### src/rtl/muldiv_hilo_ctrl_if.sv
// Bundles the sequencer's request, write-back and multiply/divide unit signals.
// No latency: wires only.
// No backpressure here; the control unit stalls on busy.
interface muldiv_hilo_ctrl_if;
    logic        start_mult;
    logic        start_div;
    logic        wr_hi;
    logic        wr_lo;
    logic [31:0] wdata;
    logic [31:0] md_hi;
    logic [31:0] md_lo;
    logic        md_divzero;
    logic [1:0]  md_ctrl;
    logic        busy;
    logic        done;
    logic        div_zero;
    logic [31:0] hi_q;
    logic [31:0] lo_q;

    // Environment side: control unit plus the multiply/divide unit.
    modport master (
        output start_mult, start_div, wr_hi, wr_lo, wdata,
        output md_hi, md_lo, md_divzero,
        input  md_ctrl, busy, done, div_zero, hi_q, lo_q
    );

    // Sequencer side.
    modport slave (
        input  start_mult, start_div, wr_hi, wr_lo, wdata,
        input  md_hi, md_lo, md_divzero,
        output md_ctrl, busy, done, div_zero, hi_q, lo_q
    );
endinterface

### src/rtl/muldiv_hilo_ctrl.sv
// Sequences the iterative mul/div unit and holds the architectural HI/LO pair.
// Latency: start edge E -> HI/LO updated at E+33 (mult) or E+34 (div).
// Backpressure: busy stays high while an op is in flight; starts outside IDLE are dropped.
module muldiv_hilo_ctrl #(
    parameter int MULT_CYCLES = 32,
    parameter int DIV_CYCLES  = 33,
    parameter int CNT_W       = 6
) (
    input  logic                   clk,
    input  logic                   reset,
    muldiv_hilo_ctrl_if.slave      bus
);

    typedef enum logic [2:0] {
        S_IDLE    = 3'd0,
        S_MULT    = 3'd1,
        S_DIV     = 3'd2,
        S_CAPTURE = 3'd3,
        S_ABORT   = 3'd4
    } state_t;

    state_t             r_state;
    state_t             w_state_nxt;
    logic [CNT_W-1:0]   r_cnt;
    logic [CNT_W-1:0]   w_cnt_nxt;
    logic [31:0]        r_hi;
    logic [31:0]        r_lo;
    logic               w_start;

    assign w_start = bus.start_mult | bus.start_div;

    // State and iteration counter; reset drops md_ctrl at once since it decodes from state.
    always_ff @(posedge clk or negedge reset) begin
        if (!reset) begin
            r_state <= S_IDLE;
            r_cnt   <= '0;
        end else begin
            r_state <= w_state_nxt;
            r_cnt   <= w_cnt_nxt;
        end
    end

    // Next-state: mult beats div on a simultaneous request; stale divzero ignored on the first div edge.
    always_comb begin
        w_state_nxt = r_state;
        w_cnt_nxt   = r_cnt;
        case (r_state)
            S_IDLE: begin
                w_cnt_nxt = '0;
                if (bus.start_mult) begin
                    w_state_nxt = S_MULT;
                end else if (bus.start_div) begin
                    w_state_nxt = S_DIV;
                end
            end
            S_MULT: begin
                w_cnt_nxt = r_cnt + CNT_W'(1);
                if (r_cnt == CNT_W'(MULT_CYCLES - 1)) begin
                    w_state_nxt = S_CAPTURE;
                end
            end
            S_DIV: begin
                w_cnt_nxt = r_cnt + CNT_W'(1);
                if ((r_cnt != '0) && bus.md_divzero) begin
                    w_state_nxt = S_ABORT;
                end else if (r_cnt == CNT_W'(DIV_CYCLES - 1)) begin
                    w_state_nxt = S_CAPTURE;
                end
            end
            S_CAPTURE: w_state_nxt = S_IDLE;
            S_ABORT:   w_state_nxt = S_IDLE;
            default:   w_state_nxt = S_IDLE;
        endcase
    end

    // HI/LO: MTHI/MTLO only in IDLE when no start is taken; unit result copied on CAPTURE.
    always_ff @(posedge clk or negedge reset) begin
        if (!reset) begin
            r_hi <= '0;
            r_lo <= '0;
        end else begin
            case (r_state)
                S_IDLE: begin
                    if (!w_start) begin
                        if (bus.wr_hi) r_hi <= bus.wdata;
                        if (bus.wr_lo) r_lo <= bus.wdata;
                    end
                end
                S_CAPTURE: begin
                    r_hi <= bus.md_hi;
                    r_lo <= bus.md_lo;
                end
                default: ;
            endcase
        end
    end

    assign bus.md_ctrl  = (r_state == S_MULT) ? 2'd1 :
                          (r_state == S_DIV)  ? 2'd2 : 2'd0;
    assign bus.busy     = (r_state != S_IDLE);
    assign bus.done     = (r_state == S_CAPTURE);
    assign bus.div_zero = (r_state == S_ABORT);
    assign bus.hi_q     = r_hi;
    assign bus.lo_q     = r_lo;

endmodule

### src/flat_wrapper.sv
// flat-port wrapper written by rule: the top's interface ports become plain ports
module muldiv_hilo_ctrl_flat 
#(
    parameter int MULT_CYCLES = 32,
    parameter int DIV_CYCLES  = 33,
    parameter int CNT_W       = 6
)
  (clk, reset, bus_start_mult, bus_start_div, bus_wr_hi, bus_wr_lo, bus_wdata, bus_md_hi, bus_md_lo, bus_md_divzero, bus_md_ctrl, bus_busy, bus_done, bus_div_zero, bus_hi_q, bus_lo_q);
  muldiv_hilo_ctrl_if bus_i ();
  input  logic clk;
  input  logic reset;
  input wire logic [$bits(bus_i.start_mult)-1:0] bus_start_mult;
  input wire logic [$bits(bus_i.start_div)-1:0] bus_start_div;
  input wire logic [$bits(bus_i.wr_hi)-1:0] bus_wr_hi;
  input wire logic [$bits(bus_i.wr_lo)-1:0] bus_wr_lo;
  input wire logic [$bits(bus_i.wdata)-1:0] bus_wdata;
  input wire logic [$bits(bus_i.md_hi)-1:0] bus_md_hi;
  input wire logic [$bits(bus_i.md_lo)-1:0] bus_md_lo;
  input wire logic [$bits(bus_i.md_divzero)-1:0] bus_md_divzero;
  output wire logic [$bits(bus_i.md_ctrl)-1:0] bus_md_ctrl;
  output wire logic [$bits(bus_i.busy)-1:0] bus_busy;
  output wire logic [$bits(bus_i.done)-1:0] bus_done;
  output wire logic [$bits(bus_i.div_zero)-1:0] bus_div_zero;
  output wire logic [$bits(bus_i.hi_q)-1:0] bus_hi_q;
  output wire logic [$bits(bus_i.lo_q)-1:0] bus_lo_q;
  assign bus_i.start_mult = bus_start_mult;
  assign bus_i.start_div = bus_start_div;
  assign bus_i.wr_hi = bus_wr_hi;
  assign bus_i.wr_lo = bus_wr_lo;
  assign bus_i.wdata = bus_wdata;
  assign bus_i.md_hi = bus_md_hi;
  assign bus_i.md_lo = bus_md_lo;
  assign bus_i.md_divzero = bus_md_divzero;
  assign bus_md_ctrl = bus_i.md_ctrl;
  assign bus_busy = bus_i.busy;
  assign bus_done = bus_i.done;
  assign bus_div_zero = bus_i.div_zero;
  assign bus_hi_q = bus_i.hi_q;
  assign bus_lo_q = bus_i.lo_q;
  muldiv_hilo_ctrl #(.MULT_CYCLES(MULT_CYCLES), .DIV_CYCLES(DIV_CYCLES), .CNT_W(CNT_W)) u_core (.clk(clk), .reset(reset), .bus(bus_i));
endmodule
### config.mk
export PLATFORM = asap7
export DESIGN_NAME = muldiv_hilo_ctrl_flat
export DESIGN_NICKNAME = d
export VERILOG_FILES = /design/src/rtl/muldiv_hilo_ctrl_if.sv /design/src/rtl/muldiv_hilo_ctrl.sv /design/src/flat_wrapper.sv
export SDC_FILE = /design/constraint.sdc
export NUM_CORES = 1
export LEC_CHECK = 0
export ABC_CLOCK_PERIOD_IN_PS = 370
export BUFFER_PORTS_ARGS = -buffer_cell BUFx2_ASAP7_75t_R
export CAP_MARGIN = 25
export CELL_PAD_IN_SITES_DETAIL_PLACEMENT = 1
export CELL_PAD_IN_SITES_GLOBAL_PLACEMENT = 2
export CORE_UTILIZATION = 34
export CORNER = BC
export DETAILED_ROUTE_END_ITERATION = 12
export PLACE_DENSITY = 0.92
export SYNTH_ARGS = -nofsm -noshare
export SYNTH_HDL_FRONTEND = slang
export SYNTH_SLANG_ARGS = --single-unit
### constraint.sdc
# times in ps, capacitances in fF
create_clock -name clk -period 370 [get_ports clk]
set_clock_uncertainty 15 [all_clocks]
set_input_delay 55.5 -clock clk [delete_from_list [all_inputs] [get_ports clk]]
set_output_delay 55.5 -clock clk [all_outputs]
set_load 2 [all_outputs]
======== Word level (Yosys, flattened, before mapping) ========
Index checks and enable logic that the tools add are counted.
operators by class
  add/sub/neg operators ................... 1
  equality and inequality tests ........... 12
  mux-type cells .......................... 15
  bitwise operators ....................... 1
  reductions and logical operators ........ 10
operators with widths
  cell                   number
  $mux W32               4
  $pmux W32 S2           2
  $mux W3                5
  $pmux W6 S2            1
  $pmux W3 S3            1
  $reduce_and A3 Y1      3
  $add A6 B1 Y6 const B  1
  $eq A3 B2 Y1 const B   2
  $eq A6 B5 Y1 const B   1
  $eq A6 B6 Y1 const B   1
  $ne A2 B2 Y1 const B   3
  $reduce_bool A6 Y1     1
  $mux W2                2
  $reduce_bool A2 Y1     2
  $eq A3 B1 Y1 const B   1
  $eq A3 B3 Y1 const B   1
  $logic_not A3 Y1       1
  $ne A3 B1 Y1 const B   1
  $ne A3 B3 Y1 const B   1
  $reduce_bool A3 Y1     1
  $ne A2 B1 Y1 const B   1
  $reduce_or A2 Y1       1
  $logic_and A1 B1 Y1    1
  $or A1 B1 Y1           1
word-level totals
  register bits ........................... 73
  input port bits ......................... 103
  output and inout port bits .............. 69
  word-level logic and storage cells ...... 43

======== Logic depth before layout (Yosys ltp) ========
Gate-level depths: netlist of the first run.
  depth after elaboration ................. 4
  mapped depth ............................ 9
  mapped depth without buffers ............ 6

======== Worst setup path after synthesis of the first run ========
OpenSTA, ideal clock, no wires.
  path type ............................... flip-flop to output port
  start ................................... reg u_core.r_state[2]
  end ..................................... out bus_done
  data arrival time ....................... 160.5 ps
  required time ........................... 299.5 ps
  path slack .............................. 139.0 ps
  cell stages (with the launch flop) ...... 6
  buffers on the path ..................... 2
  path through ............................ DFFASRHQNx1 -> INVx1 -> OR3x1 -> INVx1 -> BUFx2 -> BUFx2
on the way
  word-level cells in the longest chain between the ends .. 1
ends and longest elaborated chain
  element                 RTL line                 RTL
  from (decl)             muldiv_hilo_ctrl.sv:22   state_t r_state;
  from (signal assigned)  muldiv_hilo_ctrl.sv:38   r_state <= w_state_nxt;
  $eq A3 B2 Y1            muldiv_hilo_ctrl.sv:101  assign bus.done = (r_state == S_CAPTURE);
  to (decl)               flat_wrapper.sv:22       output wire logic [$bits(bus_i.done)-1:0] bus_done;
No other way between the ends.

======== Worst setup path after layout of the first run ========
Ends and elaborated chain as after synthesis.

==> metrics.md, run 1 <==
| Metric | Value |
|---|---|
| Result of the run | complete, no violations |
| Unique masters post-synth | 28 |
| Die Wd | 15.2 um |
| Via count of the first global-routing pass | 4650 |
| Global-route wire length before repair | 2330 um |
| Leakage dissipation | 38.6 nW |
| Type of the worst setup path | register to output pin |
| Post-CTS Setup Repair Bufs | 0 |
| Total count of hold-check failures in the final report | 0 |
| Worst reg2reg startpoint | u_core.r_state[1] |
| Max-slew violation count | 0 |
| Ant diodes | 0 |
| Detailed Route Iter0 Violations | 85 |
| Top fanout value on the critical path | 21 |
| Die outline area | 231 um^2 |
| CTS H-Tree Depth | 3 |
| Vias | 4601 |
| Number of buffers added by the clock tree synthesis step | 9 |
| Worst slack after detailed placement | 106 ps |
| Overall power after layout | 1.96 mW |
| Top post-synthesis cells by area | DFFASRHQNx1 (47%), OA21x2 (11%), AO21x1 (9.6%) |
| Standard-cell row count | 48 |
| Reg2reg path depth | 7 |
| Instance area after placement | 75.2 um^2 |
| Worst Hold Class | primary input to asynchronous set/reset pin |
| Post-layout minimum cycle time | 294 ps |
| Grt ovf | 0 |
| Final HPWL from detailed placement | 1190 um |
| Worst R2R Setup Slack | 100 ps |
| Clock tree from TritonCTS | done |
| Ratio of total power to cell area | 25400 nW/um^2 |
| I/O pin count | 172 |
| Actual slew at the worst max-slew pin | 88.7 ps |
| Top achievable clock speed | 3410 MHz |
| Placer Congestion | 0.562 |
| Most used standard cell by instance count after synthesis | INVx1 |
| Share of the clock period used by the worst path after layout | 79.3% |
| Source-to-sink clock delay at the later pin of the worst-skew pair | 47 ps |
| Starting utilization of the core area | 34.8% |
| Port buffer count | 171 |
| Crit path setup slack, layout | 76.5 ps |
| Share of cells above drive strength 1 | 45.0% |
| RSZ-0062 raised after global routing | false |
| Post-detailed-route wirelength per cell | 1.95 um |
| Count of yosys warnings during synthesis | 1 |
| Maximum capacitance violations | 0 |
| Cell with the largest stage delay on the worst path | DFFASRHQNx1 |
| Area share of the largest cell type after synthesis | 46.7% |
| Element type at the critical path start | register |
| Sink count of the clock tree | 73 |
| Synth Cell Area | 59.2 um^2 |
| Cell type with the highest aggregate area in the netlist | DFFASRHQNx1 |
| Final std cell area, no fill | 77.1 um^2 |
| Total number of nets in the final design | 778 |
| Total core area | 170 um^2 |
| Biggest cell delay along the critical path | 56 ps |
| Required time of the critical path | 300 ps |
| Peak supply drop | 4.67 mV |
| Clock-pin slew reported for the worst setup and hold paths after clock tree synthesis | 18 ps |
| CP Capture Type | output pin |
| TNS Setup | 0 ps |
| Die height | 15.2 um |
| Total global routing track utilization | 7.99% |
| Post-synthesis register bit count | 73 |
| Critical path buffer and inverter count | 4 |
| Synth-to-layout area growth | 30.2% |
| Clock tree root driver cell | BUFx4 |
| Number of buffers on the longest clock path | 2 |
| Detail-routed via count per cell | 5.93 |
| Mapped Avg Cell Area | 0.136 um^2 |
| Ranking of synthesized cells by instance count | INVx1 (75), DFFASRHQNx1 (73), AO21x1 (65), NAND2x1 (65), OA21x2 (65) |
| First-pass iteration count of the detailed router | 4 |
| Slew Limit Headroom | 72.3% |
| Cell chain of the critical path | INVx1 -> OR3x1 -> INVx1 -> BUFx3 -> BUFx2 |
| Final wirelength | 1510 um |
| Number of nets still failing antenna checks after routing | 0 |
| Post-synthesis instance total | 437 |
| Pin count of the biggest net entering global routing | 50 |
| Endpoint of the lowest-slack register-to-register path | u_core.bus.lo_q[9] |
| Dominant delay contributor by cell family on the critical path | buffers and inverters |
| Async set or reset register ratio after synthesis | 100% |
| Data arrival time of the worst path | 223 ps |
| Critical path's most frequent cell | INVx1 |
| Final number of setup-violating endpoints | 0 |
| Register area share after synthesis | 46.7% |
| DRC violation count after routing | 0 |
| Dominant register cell in the synthesized netlist | DFFASRHQNx1 |
sequential cells by signal, indices dropped and copies added, names as in the netlist:
signal and count:
u_core.r_state 3, u_core.bus.lo_q 32, u_core.r_cnt 6, u_core.bus.hi_q 32
final cells by class:
class / instances / area [um^2]
Fill cell: 1224 / 92.9
Sequential cell: 73 / 27.7
Multi-Input combinational cell: 261 / 24.6
Timing Repair Buffer: 181 / 13.6
Inverter: 76 / 3.37
Tie cell: 73 / 3.19
Tap cell: 96 / 2.80
Clock buffer: 13 / 1.63
Clock inverter: 3 / 0.248
metrics by stage:
step,utilization (%),hold WS [ps],std cells
2_1_floorplan,-,23.6,509
3_3_place_gp,44.2,30.7,759
3_5_place_dp,44.2,30.7,759
4_1_cts,45.3,0.831,775
5_1_grt,45.3,10.5,776
6_report,45.3,11.7,776
placed cells by master (no fill, tap or decap), types with 2 or more instances in the layout:
master,instances
AND2x2,34
AND3x1,6
AO21x1,65
AO22x2,2
AOI21x1,2
BUFx12,2
BUFx2,173
BUFx3,4
BUFx4,9
BUFx6f,5
DFFASRHQNx1,73
INVx1,75
INVx3,2
NAND2x1,65
NOR2x1,3
OA21x2,65
OAI21x1,4
OR3x1,5
TIEHIx1,73
per-layer routing:
metal / GRT usage [%] / vias to the layer above / routed length [um]
M1: - / 1780 / -
M2: 17.8 / 2460 / 587
M3: 15.4 / 262 / 686
M4: 2.83 / 97 / 147
M5: 3.25 / 2 / 90
M6: 0 / 0 / 0
M7: 0 / - / 0
report_power, final:
part           leakage [nW]  internal [mW]  switching, mW
clock                  1.52          0.115          0.109
sequential             8.80          0.526          0.119
combinational          28.2          0.563          0.525
worst reg2reg max path, stage delays in order (launching register included):
cell,delay [ps]
DFFASRHQNx1,63
AND3x4,29
INVx4,8
OR3x1,26
AO22x2,47
BUFx6f,38
NAND2x1,14
OA21x2,17
repair_timing:
item | in CTS | in global routing
resized for setup | 0 | 0
hold buffers | 0 | 1
hold endpoints to repair | 0 | 2
endpoints found under the setup margin | 0 | 0
cells by family (layout without fill, tap and decap cells):
group | Yosys count | in the layout | share of synthesized area (%)
other | 1 | 73 | 0.0738
buffers and inverters | 102 | 273 | 11.7
flip-flops | 73 | 73 | 46.7
XOR/XNOR | 2 | 2 | 0.541
adder cells (fa/ha/maj) | 1 | 1 | 0.222
AND/OR/NAND/NOR | 117 | 117 | 17.6
AO/OA/AOI/OAI | 141 | 141 | 23.2
worst max-delay path by stage:
| stage | cells past startpoint | end | from | slack (ps) |
|---|---|---|---|---|
| floorplan | 5 | bus_done | u_core.r_state[2] | 139 |
| global placement | 7 | u_core.bus.lo_q[16] | u_core.r_state[1] | 112 |
| detailed placement | 7 | u_core.bus.lo_q[12] | u_core.r_state[1] | 106 |
| CTS | 5 | bus_done | u_core.r_state[2] | 74 |
| global route | 5 | bus_done | u_core.r_state[2] | 67 |
| finish | 5 | bus_done | u_core.r_state[2] | 76 |
(Power assumes the default switching activity.)
==> run 2: changes to the inputs <==
- ABC_CLOCK_PERIOD_IN_PS: 370 -> 250
- CORE_UTILIZATION: 34 -> 28
- PLACE_DENSITY: 0.92 -> 0.82
- clock period: 370 -> 250 ps (I/O delays scaled with it)
==> run 2 against run 1 <==
Against the previous run: sequential share of layout area is 1.6 points lower; power is 52% higher; first-iteration DRC count shrank 28%; clock power up 30%; count of clock-buffer cells in the layout down 1.
==> metrics.md, run 2 (same netlist as run 1, synthesis figures left out) <==
| Metric | Value |
|---|---|
| Result of the run | complete, no violations |
| Die height | 16.5 um (+8.9%) |
| DRC violation count after routing | 0 (unchanged) |
| Required time of the critical path | 269 ps (-31 ps) |
| Port buffer count | 171 (unchanged) |
| Total count of hold-check failures in the final report | 0 (unchanged) |
| M2 Wirelength | 594 um (+1.2%) |
| Detail-routed via count per cell | 5.83 (-1.6%) |
| I/O pin count | 172 (unchanged) |
| Total number of nets in the final design | 813 (+4.5%) |
| Sw power | 1.12 mW (+49%) |
| Placer Congestion | 0.524 (-6.7%) |
| Sink count of the clock tree | 73 (unchanged) |
| Ant diodes | 0 (unchanged) |
| Share of cells above drive strength 1 | 48.7% (+3.7 points) |
| Final number of setup-violating endpoints | 0 (unchanged) |
| Starting utilization of the core area | 28.6% (-6.2 points) |
| Actual slew at the worst max-slew pin | 81.1 ps (-7.59 ps) |
| Total global routing track utilization | 6.83% (-1.2 points) |
| Clock tree from TritonCTS | done |
| Maximum capacitance violations | 0 (unchanged) |
| Via count of the first global-routing pass | 4760 (+2.4%) |
| Post-layout minimum cycle time | 245 ps |
| TNS Setup | 0 ps (unchanged) |
| Number of buffers on the longest clock path | 2 (unchanged) |
| Data arrival time of the worst path | 264 ps (+41 ps) |
| Ratio of total power to cell area | 36800 nW/um^2 (+45%) |
| Die Wd | 16.5 um (+8.9%) |
| Element type at the critical path start | register |
| Power share of the sequential group | 32.0% (-1.0 points) |
| Die outline area | 274 um^2 (+18%) |
| M3 wire length | 736 um (+7.3%) |
| Internal Dissipation | 1.85 mW (+53%) |
| Post-detailed-route wirelength per cell | 1.91 um (-1.7%) |
| Core utilization of the finished layout | 39.0% (-6.4 points) |
| Pin count of the biggest net entering global routing | 39 (-22%) |
| Overall power after layout | 2.97 mW (+52%) |
| Total core area | 207 um^2 (+22%) |
| Worst Hold Class | primary input to register |
| Combinational cell fraction of total power | 58.2% (+2.6 points) |
| Max-slew violation count | 0 (unchanged) |
| Clock-pin slew reported for the worst setup and hold paths after clock tree synthesis | 17 ps (about the same) |
| Top achievable clock speed | 4080 MHz |
| Final HPWL from detailed placement | 1200 um (+1.1%) |
| Number of nets still failing antenna checks after routing | 0 (unchanged) |
| Slew Limit Headroom | 74.6% (+2.4 points) |
| Top fanout value on the critical path | 26 (+24%) |
| Final wirelength | 1560 um (+3.5%) |
| Number of buffers added by the clock tree synthesis step | 9 (unchanged) |
| Leakage dissipation | 42.0 nW (+8.9%) |
| Clock tree root driver cell | BUFx4 |
| CTS H-Tree Depth | 3 (unchanged) |
| Type of the worst setup path | register to register |
| Vias | 4766 (+3.6%) |
| Share of the clock period used by the worst path after layout | 98.1% |
| Grt ovf | 0 (unchanged) |
| Source-to-sink clock delay at the later pin of the worst-skew pair | 46 ps (about the same) |
| Peak supply drop | 7.03 mV (+50%) |
| Detail Route M4 WL | 150 um (+2.0%) |
| Clock network fraction of design power | 9.8% (-1.6 points) |
| Detailed Route Iter0 Violations | 61 (-28%) |
| First-pass iteration count of the detailed router | 3 (-1) |
| CP Capture Type | register |
| Standard-cell row count | 53 (+10%) |
| Synth-to-layout area growth | 36.2% |
| Top library cells by usage in the layout, fill and taps aside | BUFx2 (189), INVx1 (73), DFFASRHQNx1 (73), TIEHIx1 (73) |
| Global-route wire length before repair | 2410 um (+3.6%) |
| Leading cell type in the layout, fill and taps excluded | BUFx2 |
| Net switching fraction of the power | 37.8% (-0.65 points) |
| RSZ-0062 raised after global routing | true |
[run 2: per-stage QoR]
step	area (um^2)	setup slack (ps)	cells	hold slack [ps]
after floorplan	62.4	28.8	509	5.60
after global placement	75.9	19.7	774	30.4
after detailed placement	75.9	8.16	774	30.2
after CTS	78.1	0.535	794	0.339
after global routing	80.7	0.511	817	0.199
final	80.7	4.87	817	2.26
[run 2: layout make-up]
| type | count | area [um^2] |
|---|---|---|
| fillers | 1353 | 126 |
| flip-flops and latches | 73 | 27.7 |
| multi-input cells | 261 | 24.9 |
| repair buffers | 216 | 16.9 |
| inverters | 76 | 3.40 |
| tie cells | 73 | 3.19 |
| well taps | 106 | 3.09 |
| clock buffers | 12 | 1.50 |
[run 2: per-layer routing]
metal	track usage [%]	part of all wire, %	vias up
M6	0	0	0
M7	0	0	-
M4	3.14	9.6	96
M5	2.81	5.3	2
M1	-	-	1846
M3	13.1	47	284
M2	14.6	38	2538
[run 2: power by group through the flow]
stage / combinational, mW / clock [mW] / sequential (mW)
after floorplan: 1.36 / 0 / 0.941
after global routing: 1.82 / 0.309 / 0.965
final: 1.73 / 0.290 / 0.951
after global placement: 1.62 / 0 / 0.957
after CTS: 1.68 / 0.295 / 0.946
after detailed placement: 1.64 / 0 / 0.959
[run 2: final timing paths]
check / from / to / slack (ps) / depth (start not counted)
hold / removal: bus_md_hi[2] / u_core.bus.hi_q[2] / 2 / 3
setup reg to reg: u_core.r_state[2] / u_core.bus.hi_q[21] / 5 / 9
hold reg to reg: u_core.r_cnt[0] / u_core.r_cnt[0] / 30 / 1
setup / recovery: u_core.r_state[2] / u_core.bus.hi_q[21] / 5 / 9
min in group asynchronous: reset / u_core.bus.hi_q[26] / 7 / 3
max in group asynchronous: reset / u_core.bus.hi_q[13] / 187 / 3
[run 2: what timing repair did]
action	CTS	global route
setup buffers	6	4
hold buffers	2	17
gates cloned	0	2
gates resized for setup	3	14
endpoints found under the setup margin	1	16
endpoints found under the hold margin	20	17
pin swaps	1	4
[run 2: worst max-delay path: stages, from the launching register on]
cell and delay [ps]:
DFFASRHQNx1 45, BUFx3 18, AND3x4 21, INVx4 7, OR3x1 25, AO22x2 27, BUFx3 17, BUFx6f 18
NAND2x1 13, OA21x2 17
==> run 3: changes to the inputs <==
- HOLD_SLACK_MARGIN: default -> 8.0
==> run 3 against run 2 <==
Against the previous run: design area increased by 4.6%; combinational power about the same; global-route usage increased by 0.37 points; critical path depth unchanged; final cell count increased by 6.2%; critical path type unchanged.
==> metrics.md, run 3 (same netlist as run 1, synthesis figures left out) <==
| Metric | Value |
|---|---|
| Result of the run | complete, no violations |
| Worst reg2reg startpoint | u_core.r_state[2] |
| Final HPWL from detailed placement | 1200 um (unchanged) |
| Total core area | 207 um^2 (unchanged) |
| Leading cell type in the layout, fill and taps excluded | BUFx2 |
| Final std cell area, no fill | 84.4 um^2 (+4.6%) |
| RSZ-0062 raised after global routing | true |
| Number of filler cells placed in the layout | 1391 (+2.8%) |
| Synth-to-layout area growth | 42.5% |
| Port buffer count | 171 (unchanged) |
| Data arrival time of the worst path | 263 ps (about the same) |
| Combinational cell fraction of total power | 58.5% (+0.3 points) |
| Dominant delay contributor by cell family on the critical path | buffers and inverters |
| Critical path's most frequent cell | BUFx3 |
| Required time of the critical path | 269 ps (about the same) |
| Peak supply drop | 7.01 mV (-0.22%) |
| Total count of hold-check failures in the final report | 0 (unchanged) |
| Global-route wire length before repair | 2550 um (+5.8%) |
| Ratio of total power to cell area | 35400 nW/um^2 (-3.8%) |
| Power share of the sequential group | 31.8% (-0.2 points) |
| Standard-cell row count | 53 (unchanged) |
| Endpoint of the lowest-slack register-to-register path | u_core.bus.hi_q[21] |
| Max-slew violation count | 0 (unchanged) |
| Top fanout value on the critical path | 26 (unchanged) |
| Hold Crit Endpoint | u_core.r_state[1] |
| Type of the worst setup path | register to register |
| Number of nets still failing antenna checks after routing | 0 (unchanged) |
| Detailed Route Iter0 Violations | 56 (-8.2%) |
| Die outline area | 274 um^2 (unchanged) |
| Core utilization of the finished layout | 40.8% (+1.8 points) |
| Biggest cell delay along the critical path | 45 ps (about the same) |
| Total global routing track utilization | 7.20% (+0.37 points) |
| Actual slew at the worst max-slew pin | 68.6 ps (-12.6 ps) |
| Net switching fraction of the power | 37.8% (about the same) |
| Placer Congestion | 0.524 (unchanged) |
| Instance area after placement | 75.9 um^2 (unchanged) |
| I/O pin count | 172 (unchanged) |
| Grt ovf | 0 (unchanged) |
| Via count of the first global-routing pass | 5127 (+7.7%) |
| Die height | 16.5 um (unchanged) |
| Sw power | 1.13 mW (+0.61%) |
| Vias | 4993 (+4.8%) |
| Final number of setup-violating endpoints | 0 (unchanged) |
| Post-layout minimum cycle time | 244 ps (-0.725 ps) |
| DRC violation count after routing | 0 (unchanged) |
| Clock network fraction of design power | 9.7% (about the same) |
| CTS H-Tree Depth | 3 (unchanged) |
| Clock-pin slew reported for the worst setup and hold paths after clock tree synthesis | 16 ps (about the same) |
| Final wirelength | 1630 um (+4.2%) |
| TNS Setup | 0 ps (unchanged) |
| Worst Hold Class | primary input to register |
| Top library cells by usage in the layout, fill and taps aside | BUFx2 (240), INVx1 (73), DFFASRHQNx1 (73), TIEHIx1 (73) |
| Reg2reg path depth | 9 (unchanged) |
| Die Wd | 16.5 um (unchanged) |
| Placed instance count | 774 (unchanged) |
| Post-detailed-route wirelength per cell | 1.88 um (-1.9%) |
| Clock tree from TritonCTS | done |
| Top achievable clock speed | 4090 MHz (+0.30%) |
| Leakage dissipation | 44.2 nW (+5.3%) |
| Number of standard cells in the layout, taps in and fillers out | 868 (+6.2%) |
| Number of buffers added by the clock tree synthesis step | 9 (unchanged) |
| Maximum capacitance violations | 0 (unchanged) |
| First-pass iteration count of the detailed router | 3 (unchanged) |
| Slew Limit Headroom | 78.6% (+3.9 points) |
| CP Capture Type | register |
| Number of buffers on the longest clock path | 2 (unchanged) |
| Share of cells above drive strength 1 | 52.1% (+3.4 points) |
| Element type at the critical path start | register |
| Source-to-sink clock delay at the later pin of the worst-skew pair | 46 ps (about the same) |
| Share of the clock period used by the worst path after layout | 97.8% (-0.29 points) |
| Detail-routed via count per cell | 5.75 (-1.4%) |
| Critical path buffer and inverter count | 4 (unchanged) |
| Cells on Worst Hold Path | 4 (+1) |
| Worst R2R Setup Slack | 6 ps (about the same) |
| Starting utilization of the core area | 28.6% (unchanged) |
| Clock tree root driver cell | BUFx4 |
| Pin count of the biggest net entering global routing | 39 (unchanged) |
| Cell with the largest stage delay on the worst path | DFFASRHQNx1 |
| Origin of the worst min-delay path | bus_start_mult |
| Ant diodes | 0 (unchanged) |
| Internal Dissipation | 1.86 mW (+0.72%) |
| Total number of nets in the final design | 864 (+6.3%) |
| Sink count of the clock tree | 73 (unchanged) |
| Cell chain of the critical path | BUFx3 -> AND3x4 -> INVx4 -> OR3x1 -> AO22x2 -> BUFx3 -> BUFx6f -> NAND2x1 -> OA21x2 |
==> run 3: area by class of cell <==
cell class | count | area (um^2) | share of cell area (%)
inverter | 76 | 3.40 | 4.02
tie | 73 | 3.19 | 3.78
tap | 106 | 3.09 | 3.66
multi-input combinational | 261 | 24.9 | 29.6
sequential | 73 | 27.7 | 32.8
timing repair buffer | 267 | 20.6 | 24.4
clock buffer | 12 | 1.50 | 1.78
==> run 3: metrics by stage <==
stage | hold WS [ps] | setup slack [ps] | power (mW)
2_1_floorplan | 5.60 | 28.8 | 2.30
3_3_place_gp | 30.4 | 19.7 | 2.58
3_5_place_dp | 30.2 | 8.16 | 2.60
4_1_cts | 8.56 | 0.535 | 2.94
5_1_grt | 8.67 | 0.512 | 3.11
6_report | 11.6 | 5.60 | 2.99
==> run 3: worst max path at each step <==
stage | slack, ps | end | start | depth (start not counted)
after global placement | 20 | u_core.bus.hi_q[8] | u_core.r_state[2] | 6
after global routing | 0.5 | u_core.bus.hi_q[21] | u_core.r_state[2] | 9
after CTS | 0.5 | bus_done | u_core.r_state[0] | 5
after detailed placement | 8 | u_core.bus.hi_q[14] | u_core.r_state[2] | 7
after floorplan | 29 | u_core.bus.hi_q[18] | u_core.r_state[2] | 7
final | 6 | u_core.bus.hi_q[21] | u_core.r_state[2] | 9
==> run 3: timing repair <==
item / in CTS / in global routing
gates resized for setup: 3 / 14
setup endpoints to repair: 1 / 16
hold endpoints to repair: 86 / 1
setup buffers: 6 / 4
pin swaps: 1 / 4
cloned: 0 / 2
hold buffers: 69 / 1
==> run 3: worst reg2reg max path: stages, from the launching register on <==
cell	delay, ps
DFFASRHQNx1	45
BUFx3	18
AND3x4	21
INVx4	7
OR3x1	26
AO22x2	27
BUFx3	17
BUFx6f	19
NAND2x1	20
OA21x2	17
==> run 3: power groups by stage <==
stage | logic (mW) | registers, mW | clock network, mW
CTS | 1.70 | 0.946 | 0.295
finish | 1.75 | 0.952 | 0.290
floorplan | 1.36 | 0.941 | 0
global route | 1.84 | 0.965 | 0.309
detailed placement | 1.64 | 0.959 | 0
global placement | 1.62 | 0.957 | 0
==> run 3: metal layers <==
layer	wire length (um)	track usage (%)
M7	0	0
M6	0	0
M5	84	2.90
M4	150	2.93
M3	786	14.3
M2	609	15.2
